### src/rtl/ram_client_arbiter.sv
// rtl/ram_client_arbiter.sv - N-client arbiter for the shared main-memory port
// One grant at a time with enable/acknowledge handshake, address inversion, chaining and watchdog.
module ram_client_arbiter #(
    parameter int                       NUM_CLIENTS  = 4,
    parameter int                       ADDR_WIDTH   = 11,
    parameter int                       DATA_WIDTH   = 32,
    parameter int                       RR_MODE      = 0,
    parameter logic [NUM_CLIENTS-1:0]   INVERT_MASK  = '0,
    parameter logic [NUM_CLIENTS-1:0]   FOLLOW_VALID = '0,
    parameter logic [3*NUM_CLIENTS-1:0] FOLLOW_IDX   = '0,
    parameter int                       TIMEOUT      = 1024
) (
    input  logic                              CLOCK_50,
    input  logic                              resetIn,
    input  logic [NUM_CLIENTS-1:0]            req,
    output logic [NUM_CLIENTS-1:0]            enable,
    input  logic [NUM_CLIENTS-1:0]            acknowledge,
    input  logic [NUM_CLIENTS*ADDR_WIDTH-1:0] client_address,
    input  logic [NUM_CLIENTS*DATA_WIDTH-1:0] client_dataWrite,
    input  logic [NUM_CLIENTS-1:0]            client_writeEnable,
    output logic [ADDR_WIDTH-1:0]             address,
    output logic [DATA_WIDTH-1:0]             dataWrite,
    output logic                              writeEnableRam,
    output logic                              busy,
    output logic [2:0]                        grant_idx,
    output logic                              timeout_err,
    output logic [2:0]                        timeout_client,
    input  logic                              clear_err
);
    localparam int WDW = (TIMEOUT > 1) ? $clog2(TIMEOUT) : 1;

    typedef enum logic {S_IDLE, S_GRANT} state_t;

    state_t                   state;
    logic [NUM_CLIENTS-1:0]   pending;
    logic [NUM_CLIENTS-1:0]   pending_next;
    logic [NUM_CLIENTS-1:0]   cand;
    logic [2:0]               rr_ptr;
    logic [WDW-1:0]           wdog;

    logic                     win_found;
    logic [2:0]               win_idx;
    logic [NUM_CLIENTS-1:0]   win_oh;

    logic                     g_ack;
    logic [ADDR_WIDTH-1:0]    g_addr;
    logic [DATA_WIDTH-1:0]    g_data;
    logic                     g_we;
    logic                     g_fv;
    logic [2:0]               g_fi;
    logic [NUM_CLIENTS-1:0]   fol_oh;
    logic                     wd_hit;

    assign cand   = pending | req;
    assign wd_hit = (TIMEOUT != 0) && (wdog == WDW'(TIMEOUT - 1));

    // Winner search: fixed scans from index 0, round-robin scans from rr_ptr+1 with wrap.
    always_comb begin
        win_found = 1'b0;
        win_idx   = '0;
        if (RR_MODE == 0) begin
            for (int i = NUM_CLIENTS - 1; i >= 0; i--) begin
                if (cand[i]) begin
                    win_found = 1'b1;
                    win_idx   = 3'(i);
                end
            end
        end else begin
            for (int k = 1; k <= NUM_CLIENTS; k++) begin
                for (int i = 0; i < NUM_CLIENTS; i++) begin
                    if (!win_found && cand[i] && (((int'(rr_ptr) + k) % NUM_CLIENTS) == i)) begin
                        win_found = 1'b1;
                        win_idx   = 3'(i);
                    end
                end
            end
        end
    end

    always_comb begin
        g_ack  = 1'b0;
        g_addr = '0;
        g_data = '0;
        g_we   = 1'b0;
        g_fv   = 1'b0;
        g_fi   = '0;
        for (int i = 0; i < NUM_CLIENTS; i++) begin
            if (grant_idx == 3'(i)) begin
                g_ack  = acknowledge[i];
                g_addr = client_address[i*ADDR_WIDTH +: ADDR_WIDTH] ^ {ADDR_WIDTH{INVERT_MASK[i]}};
                g_data = client_dataWrite[i*DATA_WIDTH +: DATA_WIDTH];
                g_we   = client_writeEnable[i];
                g_fv   = FOLLOW_VALID[i] && (int'(FOLLOW_IDX[3*i +: 3]) < NUM_CLIENTS);
                g_fi   = FOLLOW_IDX[3*i +: 3];
            end
        end
    end

    always_comb begin
        win_oh = '0;
        fol_oh = '0;
        for (int i = 0; i < NUM_CLIENTS; i++) begin
            win_oh[i] = (win_idx == 3'(i));
            fol_oh[i] = (g_fi == 3'(i));
        end
    end

    // An arbitrated winner consumes its request; a chained target's same-cycle req survives.
    always_comb begin
        pending_next = pending | req;
        if (state == S_IDLE && win_found)
            pending_next = pending_next & ~win_oh;
        else if (state == S_GRANT && g_ack && g_fv)
            pending_next = (pending & ~fol_oh) | req;
    end

    assign address        = busy ? g_addr : '0;
    assign dataWrite      = busy ? g_data : '0;
    assign writeEnableRam = busy ? g_we   : 1'b0;

    always_ff @(posedge CLOCK_50 or posedge resetIn) begin
        if (resetIn) begin
            state          <= S_IDLE;
            enable         <= '0;
            busy           <= 1'b0;
            grant_idx      <= '0;
            pending        <= '0;
            rr_ptr         <= 3'(NUM_CLIENTS - 1);
            timeout_err    <= 1'b0;
            timeout_client <= '0;
            wdog           <= '0;
        end else begin
            pending <= pending_next;
            if (clear_err) begin
                timeout_err    <= 1'b0;
                timeout_client <= '0;
            end
            case (state)
                S_IDLE: begin
                    if (win_found) begin
                        state     <= S_GRANT;
                        busy      <= 1'b1;
                        enable    <= win_oh;
                        grant_idx <= win_idx;
                        rr_ptr    <= win_idx;
                        wdog      <= '0;
                    end
                end
                S_GRANT: begin
                    if (g_ack) begin
                        if (g_fv) begin
                            enable    <= fol_oh;
                            grant_idx <= g_fi;
                            rr_ptr    <= g_fi;
                            wdog      <= '0;
                        end else begin
                            state  <= S_IDLE;
                            busy   <= 1'b0;
                            enable <= '0;
                        end
                    end else if (wd_hit) begin
                        state          <= S_IDLE;
                        busy           <= 1'b0;
                        enable         <= '0;
                        timeout_err    <= 1'b1;
                        timeout_client <= grant_idx;
                    end else begin
                        wdog <= wdog + WDW'(1);
                    end
                end
                default: state <= S_IDLE;
            endcase
        end
    end
endmodule

### config.mk
export PLATFORM = ihp-sg13g2
export DESIGN_NAME = ram_client_arbiter
export DESIGN_NICKNAME = d
export VERILOG_FILES = /design/src/rtl/ram_client_arbiter.sv
export SDC_FILE = /design/constraint.sdc
export NUM_CORES = 1
export LEC_CHECK = 0
export ABC_AREA = 1
export ABC_CLOCK_PERIOD_IN_PS = 1400
export BUFFER_PORTS_ARGS = -buffer_cell sg13g2_buf_2
export CAP_MARGIN = 0
export CORE_ASPECT_RATIO = 0.9
export CORE_UTILIZATION = 38
export DETAILED_ROUTE_END_ITERATION = 7
export GPL_TIMING_DRIVEN = 0
export PLACE_DENSITY = 0.83
export SYNTH_ARGS = -nofsm -noshare
export SYNTH_HDL_FRONTEND = slang
export SYNTH_SLANG_ARGS = --single-unit
### constraint.sdc
create_clock -name CLOCK_50 -period 1.4 [get_ports CLOCK_50]
set_clock_uncertainty 0.1 [all_clocks]
set_input_delay 0.35 -clock CLOCK_50 [delete_from_list [all_inputs] [get_ports CLOCK_50]]
set_output_delay 0.35 -clock CLOCK_50 [all_outputs]
set_load 0.01 [all_outputs]
==> impl_results.md, run 1 <==
- Worst hold path endpoint: timeout_client[2]$_DFF_PP0_
- Net Count, Synth: 599
- Fill cells: 549
- Vias/cell: 5.74
- CTS tree: done
- Worst path top cell family by delay: buffers and inverters
- Max Buffers Root-to-Sink: 2
- Yosys cell types: 20
- Hold Vio Cnt, Final: 0
- Worst setup SP type: flip-flop
- Leak: between 0.2 and 0.3 uW
- CP endpoint kind: primary output
- Worst Hold Depth: 2
- Synth area leaders: dfrbpq_1, a221oi_1, nand2_1
- Slowest cell on the critical path: dfrbpq_2
- Dpl hpwl: around 16000 um
- Fin. max-slew vios: 0
- Reg-to-reg endpoint: wdog[5]$_DFFE_PP0P_
- Pwr dens: 605 nW/um^2
- Vias in the first global route: 3855
- Synth warn: 1
- Actual slew at the worst max-slew pin: 263 ps
- Die ar.: 20900 sq um
- Yosys top cell area share: 0.280
- Critical-path maximum fanout: 8
- Setup slack after layout: -186 ps
- Power, Total: between 5000 and 6000 uW
- Hold Buf Count CTS: 0
- Switch Pwr: 1910 uW
- Final wirelength: 20100 um
- Layout Nets: 922
- Antenna Cells: 0
- CTS Buf Count: 5
- Status: finished with violations
- Overflow after GRT: 0
- Layout area overhead: 83.9%
- Pint: 3150 uW
- DRT Pass-1 Iters: 5
- Largest net degree at the start of global routing: 9
- Clock Tree Root: buf_4
- Peak supply drop: slightly below 0.009 V
- Synthesized netlist cell count: 412
- Crit path kind: reg2out
- CP startpoint: grant_idx[0]$_DFFE_PP0P_
- Initial antenna violation count: 0
- Sequential power share: 0.253
- Gr usage total: 0.118
- R2R cell count: 11
- Tcrit/Tclk final: 1.13
- 1st-iter DRT viols: roughly 370
- Syn Area/Cell: 11.0 sq um
- Rel. slew slack: 0.895
- Failing checks: setup timing
- DR vias: approximately 4200
- Part of the Yosys area used for sequential elements: 0.280
- Number of max-cap violations: 0
- Initial Util: 0.389
- Arrival time worst endpoint: between 1000 and 1500 ps
- Max incr delay on CP: 220 ps
- Gpl congestion: ~0.50
- DP Worst Slack: -391 ps
- I/O Buffers: 241
- I/O pin count: 243
- CP bufs+invs: 5
- H-tree levels: 2
- Hold Crit Class: in2reg
- DRC viols: 0
- Most common cell after layout, fill and taps aside: buf_2
- Core area: 11700 sq um
- DIE WIDTH: around 150 um
- First-pass GRT wire length: between 20000 and 30000 um
- Wire length per cell: 27.3 um
- Tap cells: 0
- Flop2flop setup slack: -50 ps
- Clock network power share: 0.059
- Post-layout util: 0.715
- Max-fanout violation count: 0
- Clock Latency Late Sink: 190 ps
- Yosys top cell by area: dfrbpq_1
- #FFs+latches synth: 26
- Share of cells above drive strength 1: 0.507
- Sequence of cells on the critical path: nand2_1, inv_2, buf_8, buf_2, buf_8, a221oi_1, nor2_1, buf_2
- Clk sinks: 26
- RSZ-0062 raised after global routing: true
- Fmax: 630 MHz
- Rows: 27
- Clock slew at reported path FFs: approximately 50 ps
- Die height: 139 um
- Worst path required time: approximately 950 ps
- R2r startpoint: wdog[2]$_DFFE_PP0P_
- Min cycle time layout: between 1500 and 2000 ps
- Setup violations, final: 58
- Combinational cell fraction of total power: 0.688
- Routed Antenna Nets: 0
- Commonest cells after routing, fill and taps aside: buf_2, nor2_1, inv_1
- Hold Slack: 185 ps
- Worst Hold Launch: clear_err
- Synthesized area: 4550 sq um
- Sw Ratio: 0.377
-- per-layer routing --
layer,routed length (um),global-route usage
Metal2,10400,0.313
Metal3,8330,0.170
Metal4,1240,0.00364
Metal5,101,0
-- flip-flops by register name, summed over array words and instances (netlist names) --
name,count
busy,1
enable,4
grant_idx,2
pending,4
state,1
timeout_client,3
timeout_err,1
wdog,10
-- logic make-up after synthesis --
logic type             Yosys count  synth area share
other                            1           0.00160
and+or+nand+nor                193             0.335
DFF                             26             0.280
AOI/OAI and AO/OA               99             0.251
buffers and inverters           93             0.132
-- how the worst max path moves through the flow --
stage                                     end  cells past startpoint
final                            dataWrite[2]                      8
after global routing             dataWrite[3]                      9
after CTS                       dataWrite[14]                      9
after detailed placement  wdog[6]$_DFFE_PP0P_                     11
after global placement          dataWrite[14]                      7
after floorplan           wdog[8]$_DFFE_PP0P_                     10
-- cells in the mapped netlist --
master,instances
nand2_1,82
nor2_1,70
inv_1,64
o21ai_1,48
a221oi_1,44
buf_1,26
dfrbpq_1,26
nand3_1,14
nand2_2,12
nor3_1,9
a21oi_1,6
buf_8,2
nor3_2,2
a21o_1,1
and4_2,1
inv_8,1
nand2b_1,1
nor2b_2,1
nor4_1,1
tielo,1
-- power groups by stage --
stage	Combinational, uW	Clock (uW)	Sequential, uW
after floorplan	1270	0	1280
after global placement	2170	0	1280
after detailed placement	2350	0	1280
after CTS	3060	303	1270
after global routing	3720	329	1290
final	3480	297	1280
-- what timing repair did --
item / in CTS / in global routing
setup buffers: 34 / 17
pin swaps: 41 / 31
resized for setup: 109 / 68
endpoints found under the hold margin: 0 / 0
endpoints found under the setup margin: 64 / 64
-- layout make-up --
| type | instances | area (sq um) | area share |
|---|---|---|---|
| tie | 1 | 7.26 | 0.000867 |
| timing repair buffer | 320 | 3340 | 0.399 |
| buffer | 24 | 437 | 0.0523 |
| sequential | 26 | 1280 | 0.154 |
| inverter | 65 | 374 | 0.0447 |
| clock buffer | 5 | 72.6 | 0.00867 |
| clock inverter | 2 | 10.9 | 0.00130 |
| multi-input combinational | 292 | 2840 | 0.340 |
-- through the flow --
stage               TNS [ps]  instances  instance area, sq um
finish                 -6580        735                  8370
global route          -12500        735                  8370
CTS                    -7960        722                  7870
detailed placement    -16770        684                  6960
global placement       -9120        653                  6740
floorplan                  0        412                  4550
No activity file was read; power rests on OpenSTA's default activity.
==> run 2, diff against run 1 <==
Settings changed: CELL_PAD_IN_SITES_DETAIL_PLACEMENT set to 1, CELL_PAD_IN_SITES_GLOBAL_PLACEMENT set to 2, CORE_UTILIZATION 38 to 18, HOLD_SLACK_MARGIN set to 0.12, PLACE_DENSITY 0.83 to 0.81.
==> run 2 against run 1 <==
Compared with the run above:
- the flow still finishes with violations (setup timing)
- first-iteration DRC count down 23%
- flip-flop and latch count unchanged
- final cell count down 0.54%
- critical path depth up 1
- sequential power about the same
- routed wire length up 14%
- utilization down 36 points
- combinational power up 11%
- global-route usage down 4.3 points
- clock power up 53%
- non-clock buffer count down 4
- power up 11%
- critical endpoint is now dataWrite[4]
==> impl_results.md, run 2 (synthesis gave the netlist of run 1 again) <==
- Fill cells: 1898
- Hold Slack: 177 ps
- Fmax: slightly above 600 MHz
- Status: finished with violations
- DP Worst Slack: -504 ps
- DRC viols: 0
- Layout area overhead: 93.5%
- Peak supply drop: 0.0134 V
- 1st-iter DRT viols: about 280
- Hold Crit Class: reg2reg
- GR Metal4 Demand/Resource: 0
- Vias in the first global route: 4165
- Worst path required time: 950 ps
- Biggest regs: wdog (10), enable (4), pending (4)
- Max Buffers Root-to-Sink: 2
- DRT Pass-1 Iters: 4
- Core area: between 20000 and 25000 sq um
- Initial antenna violation count: 0
- CTS tree: done
- Setup violations, final: between 60 and 70
- Pint: 3530 uW
- Clk sinks: 26
- Die height: 186 um
- Worst setup SP type: flip-flop
- Slowest cell on the critical path: dfrbpq_2
- Final wirelength: approximately 23000 um
- DR vias: 3967
- Layout Nets: 918
- Placed Area: 6960 sq um
- Max-fanout violation count: 0
- First-pass GRT wire length: 32000 um
- Switch Pwr: 2060 uW
- I/O Buffers: between 200 and 250
- Actual slew at the worst max-slew pin: 238 ps
- Reg with most FFs: wdog
- Max incr delay on CP: 210 ps
- Pwr dens: approximately 640 nW/um^2
- Fin cells: 731
- Tap cells: 0
- Overflow after GRT: 0
- Routed Antenna Nets: 0
- Sequential power share: 0.231
- Failing checks: setup timing
- Vias/cell: around 5.4
- Initial Util: 0.185
- Rel. slew slack: 0.905
- Leak: about 0.99 uW
- H-tree levels: 2
- Finished layout cell area: 8800 sq um
- Gr usage total: 0.0756
- Clock Latency Late Sink: 150 ps
- Most common cell after layout, fill and taps aside: buf_2
- Fin. max-slew vios: 0
- Clock slew at reported path FFs: about 30 ps
- Setup slack after layout: -219 ps
- Sw Ratio: 0.368
- Metal2 Usage GRT: 0.196
- Die ar.: approximately 38000 sq um
- Antenna Cells: 0
- Tcrit/Tclk final: 1.16
- Arrival time worst endpoint: 1170 ps
- Hold Vio Cnt, Final: 0
- Crit path top cell by count: buf_8
- Clock network power share: 0.081
- Max reg flops: 10
- Sequence of cells on the critical path: buf_1, nand2_2, inv_4, buf_16, buf_8, buf_8, a221oi_1, nor2_1, buf_2
- RSZ-0062 raised after global routing: true
- I/O pin count: 243
- Commonest cells after routing, fill and taps aside: buf_2, nand2_2, inv_1, nor2_1, o21ai_1
- Gpl congestion: 0.624
- Metal3 Use GR: 0.117
- Clock Tree Root: buf_8
- DIE WIDTH: 203 um
- Hold Buf Count CTS: 0
- Inst Count DP: 684
- CP bufs+invs: 6
- CTS Buf Count: 5
- Worst path top cell family by delay: buffers and inverters
- Min cycle time layout: 1620 ps
- Wire length per cell: 31.2 um
- Power, Total: ~5600 uW
- Largest net degree at the start of global routing: 9
- CP endpoint kind: primary output
- Dpl hpwl: around 19000 um
- Crit path kind: reg2out
- Combinational cell fraction of total power: 0.688
- Rows: 39
- Number of max-cap violations: 0
- GRT Max-Usage Layer: Metal2
- Share of cells above drive strength 1: 0.538
- Critical-path maximum fanout: 8
==> run 2: cell count changes in the layout (fill, tap and decap cells not counted), moves of 4 or more <==
cell,before,now
nand2_1,40,26
nand2_2,54,68
buf_16,8,18
buf_2,255,248
buf_4,8,2
buf_1,48,43
buf_8,30,34
nor2_1,67,63
nor2_2,3,7
==> run 2: repair_timing <==
| action | in CTS | in global routing |
|---|---|---|
| pin swaps | 34 | 33 |
| endpoints found under the hold margin | 0 | 0 |
| resized for setup | 142 | 75 |
| setup endpoints to repair | 65 | 65 |
| setup buffers | 23 | 20 |
==> run 2: power groups by stage <==
| stage | Combinational, uW | Clock [uW] | Sequential [uW] |
|---|---|---|---|
| floorplan | 1270 | 0 | 1280 |
| global placement | 2250 | 0 | 1280 |
| detailed placement | 2440 | 0 | 1290 |
| CTS | 3380 | 459 | 1290 |
| global route | 4110 | 486 | 1300 |
| finish | 3850 | 454 | 1290 |
==> run 2: area by class of cell <==
| class | instances | area, sq um | area share |
|---|---|---|---|
| plain buffers | 25 | 570 | 0.0647 |
| clock buffers | 5 | 118 | 0.0134 |
| clock inverters | 2 | 10.9 | 0.00124 |
| inverters | 65 | 379 | 0.0431 |
| multi-input cells | 292 | 2910 | 0.331 |
| flip-flops and latches | 26 | 1280 | 0.146 |
| tie cells | 1 | 7.26 | 0.000825 |
| repair buffers | 315 | 3520 | 0.400 |
==> run 2: routing by layer <==
layer,share of wire,wire (um),vias to the layer above
Metal1,-,-,2043
Metal4,0.010,236,0
Metal2,0.56,12800,1862
Metal3,0.43,9770,62
Metal5,0,0,-
==> run 2: path summary, 6_finish.rpt <==
| path | endpoint | slack, ps | start | cells after the start |
|---|---|---|---|---|
| max | dataWrite[4] | -220 | grant_idx[1]$_DFFE_PP0P_ | 9 |
| min | timeout_client[2]$_DFF_PP0_ | 180 | timeout_client[2]$_DFF_PP0_ | 2 |
| max reg2reg | wdog[2]$_DFFE_PP0P_ | -40 | wdog[2]$_DFFE_PP0P_ | 11 |
| min reg2reg | timeout_client[2]$_DFF_PP0_ | 180 | timeout_client[2]$_DFF_PP0_ | 2 |
| max in group asynchronous | busy$_DFFE_PP0P_ | 350 | resetIn | 4 |
| min in group asynchronous | wdog[9]$_DFFE_PP0P_ | 490 | resetIn | 3 |
==> run 2: tightest hold or removal path, delay by kind of cell (launching register included) <==
kind / cells / cell delay, ps
buffers and inverters: 1 / 30
flip-flops: 1 / 180
AND/OR/NAND/NOR: 1 / 30
==> run 2: metrics by stage <==
| stage | TNS (ps) | utilization |
|---|---|---|
| 2_1_floorplan | 0 | - |
| 3_3_place_gp | -12920 | 0.274 |
| 3_5_place_dp | -23430 | 0.283 |
| 4_1_cts | -6700 | 0.329 |
| 5_1_grt | -11300 | 0.357 |
| 6_report | -6250 | 0.357 |
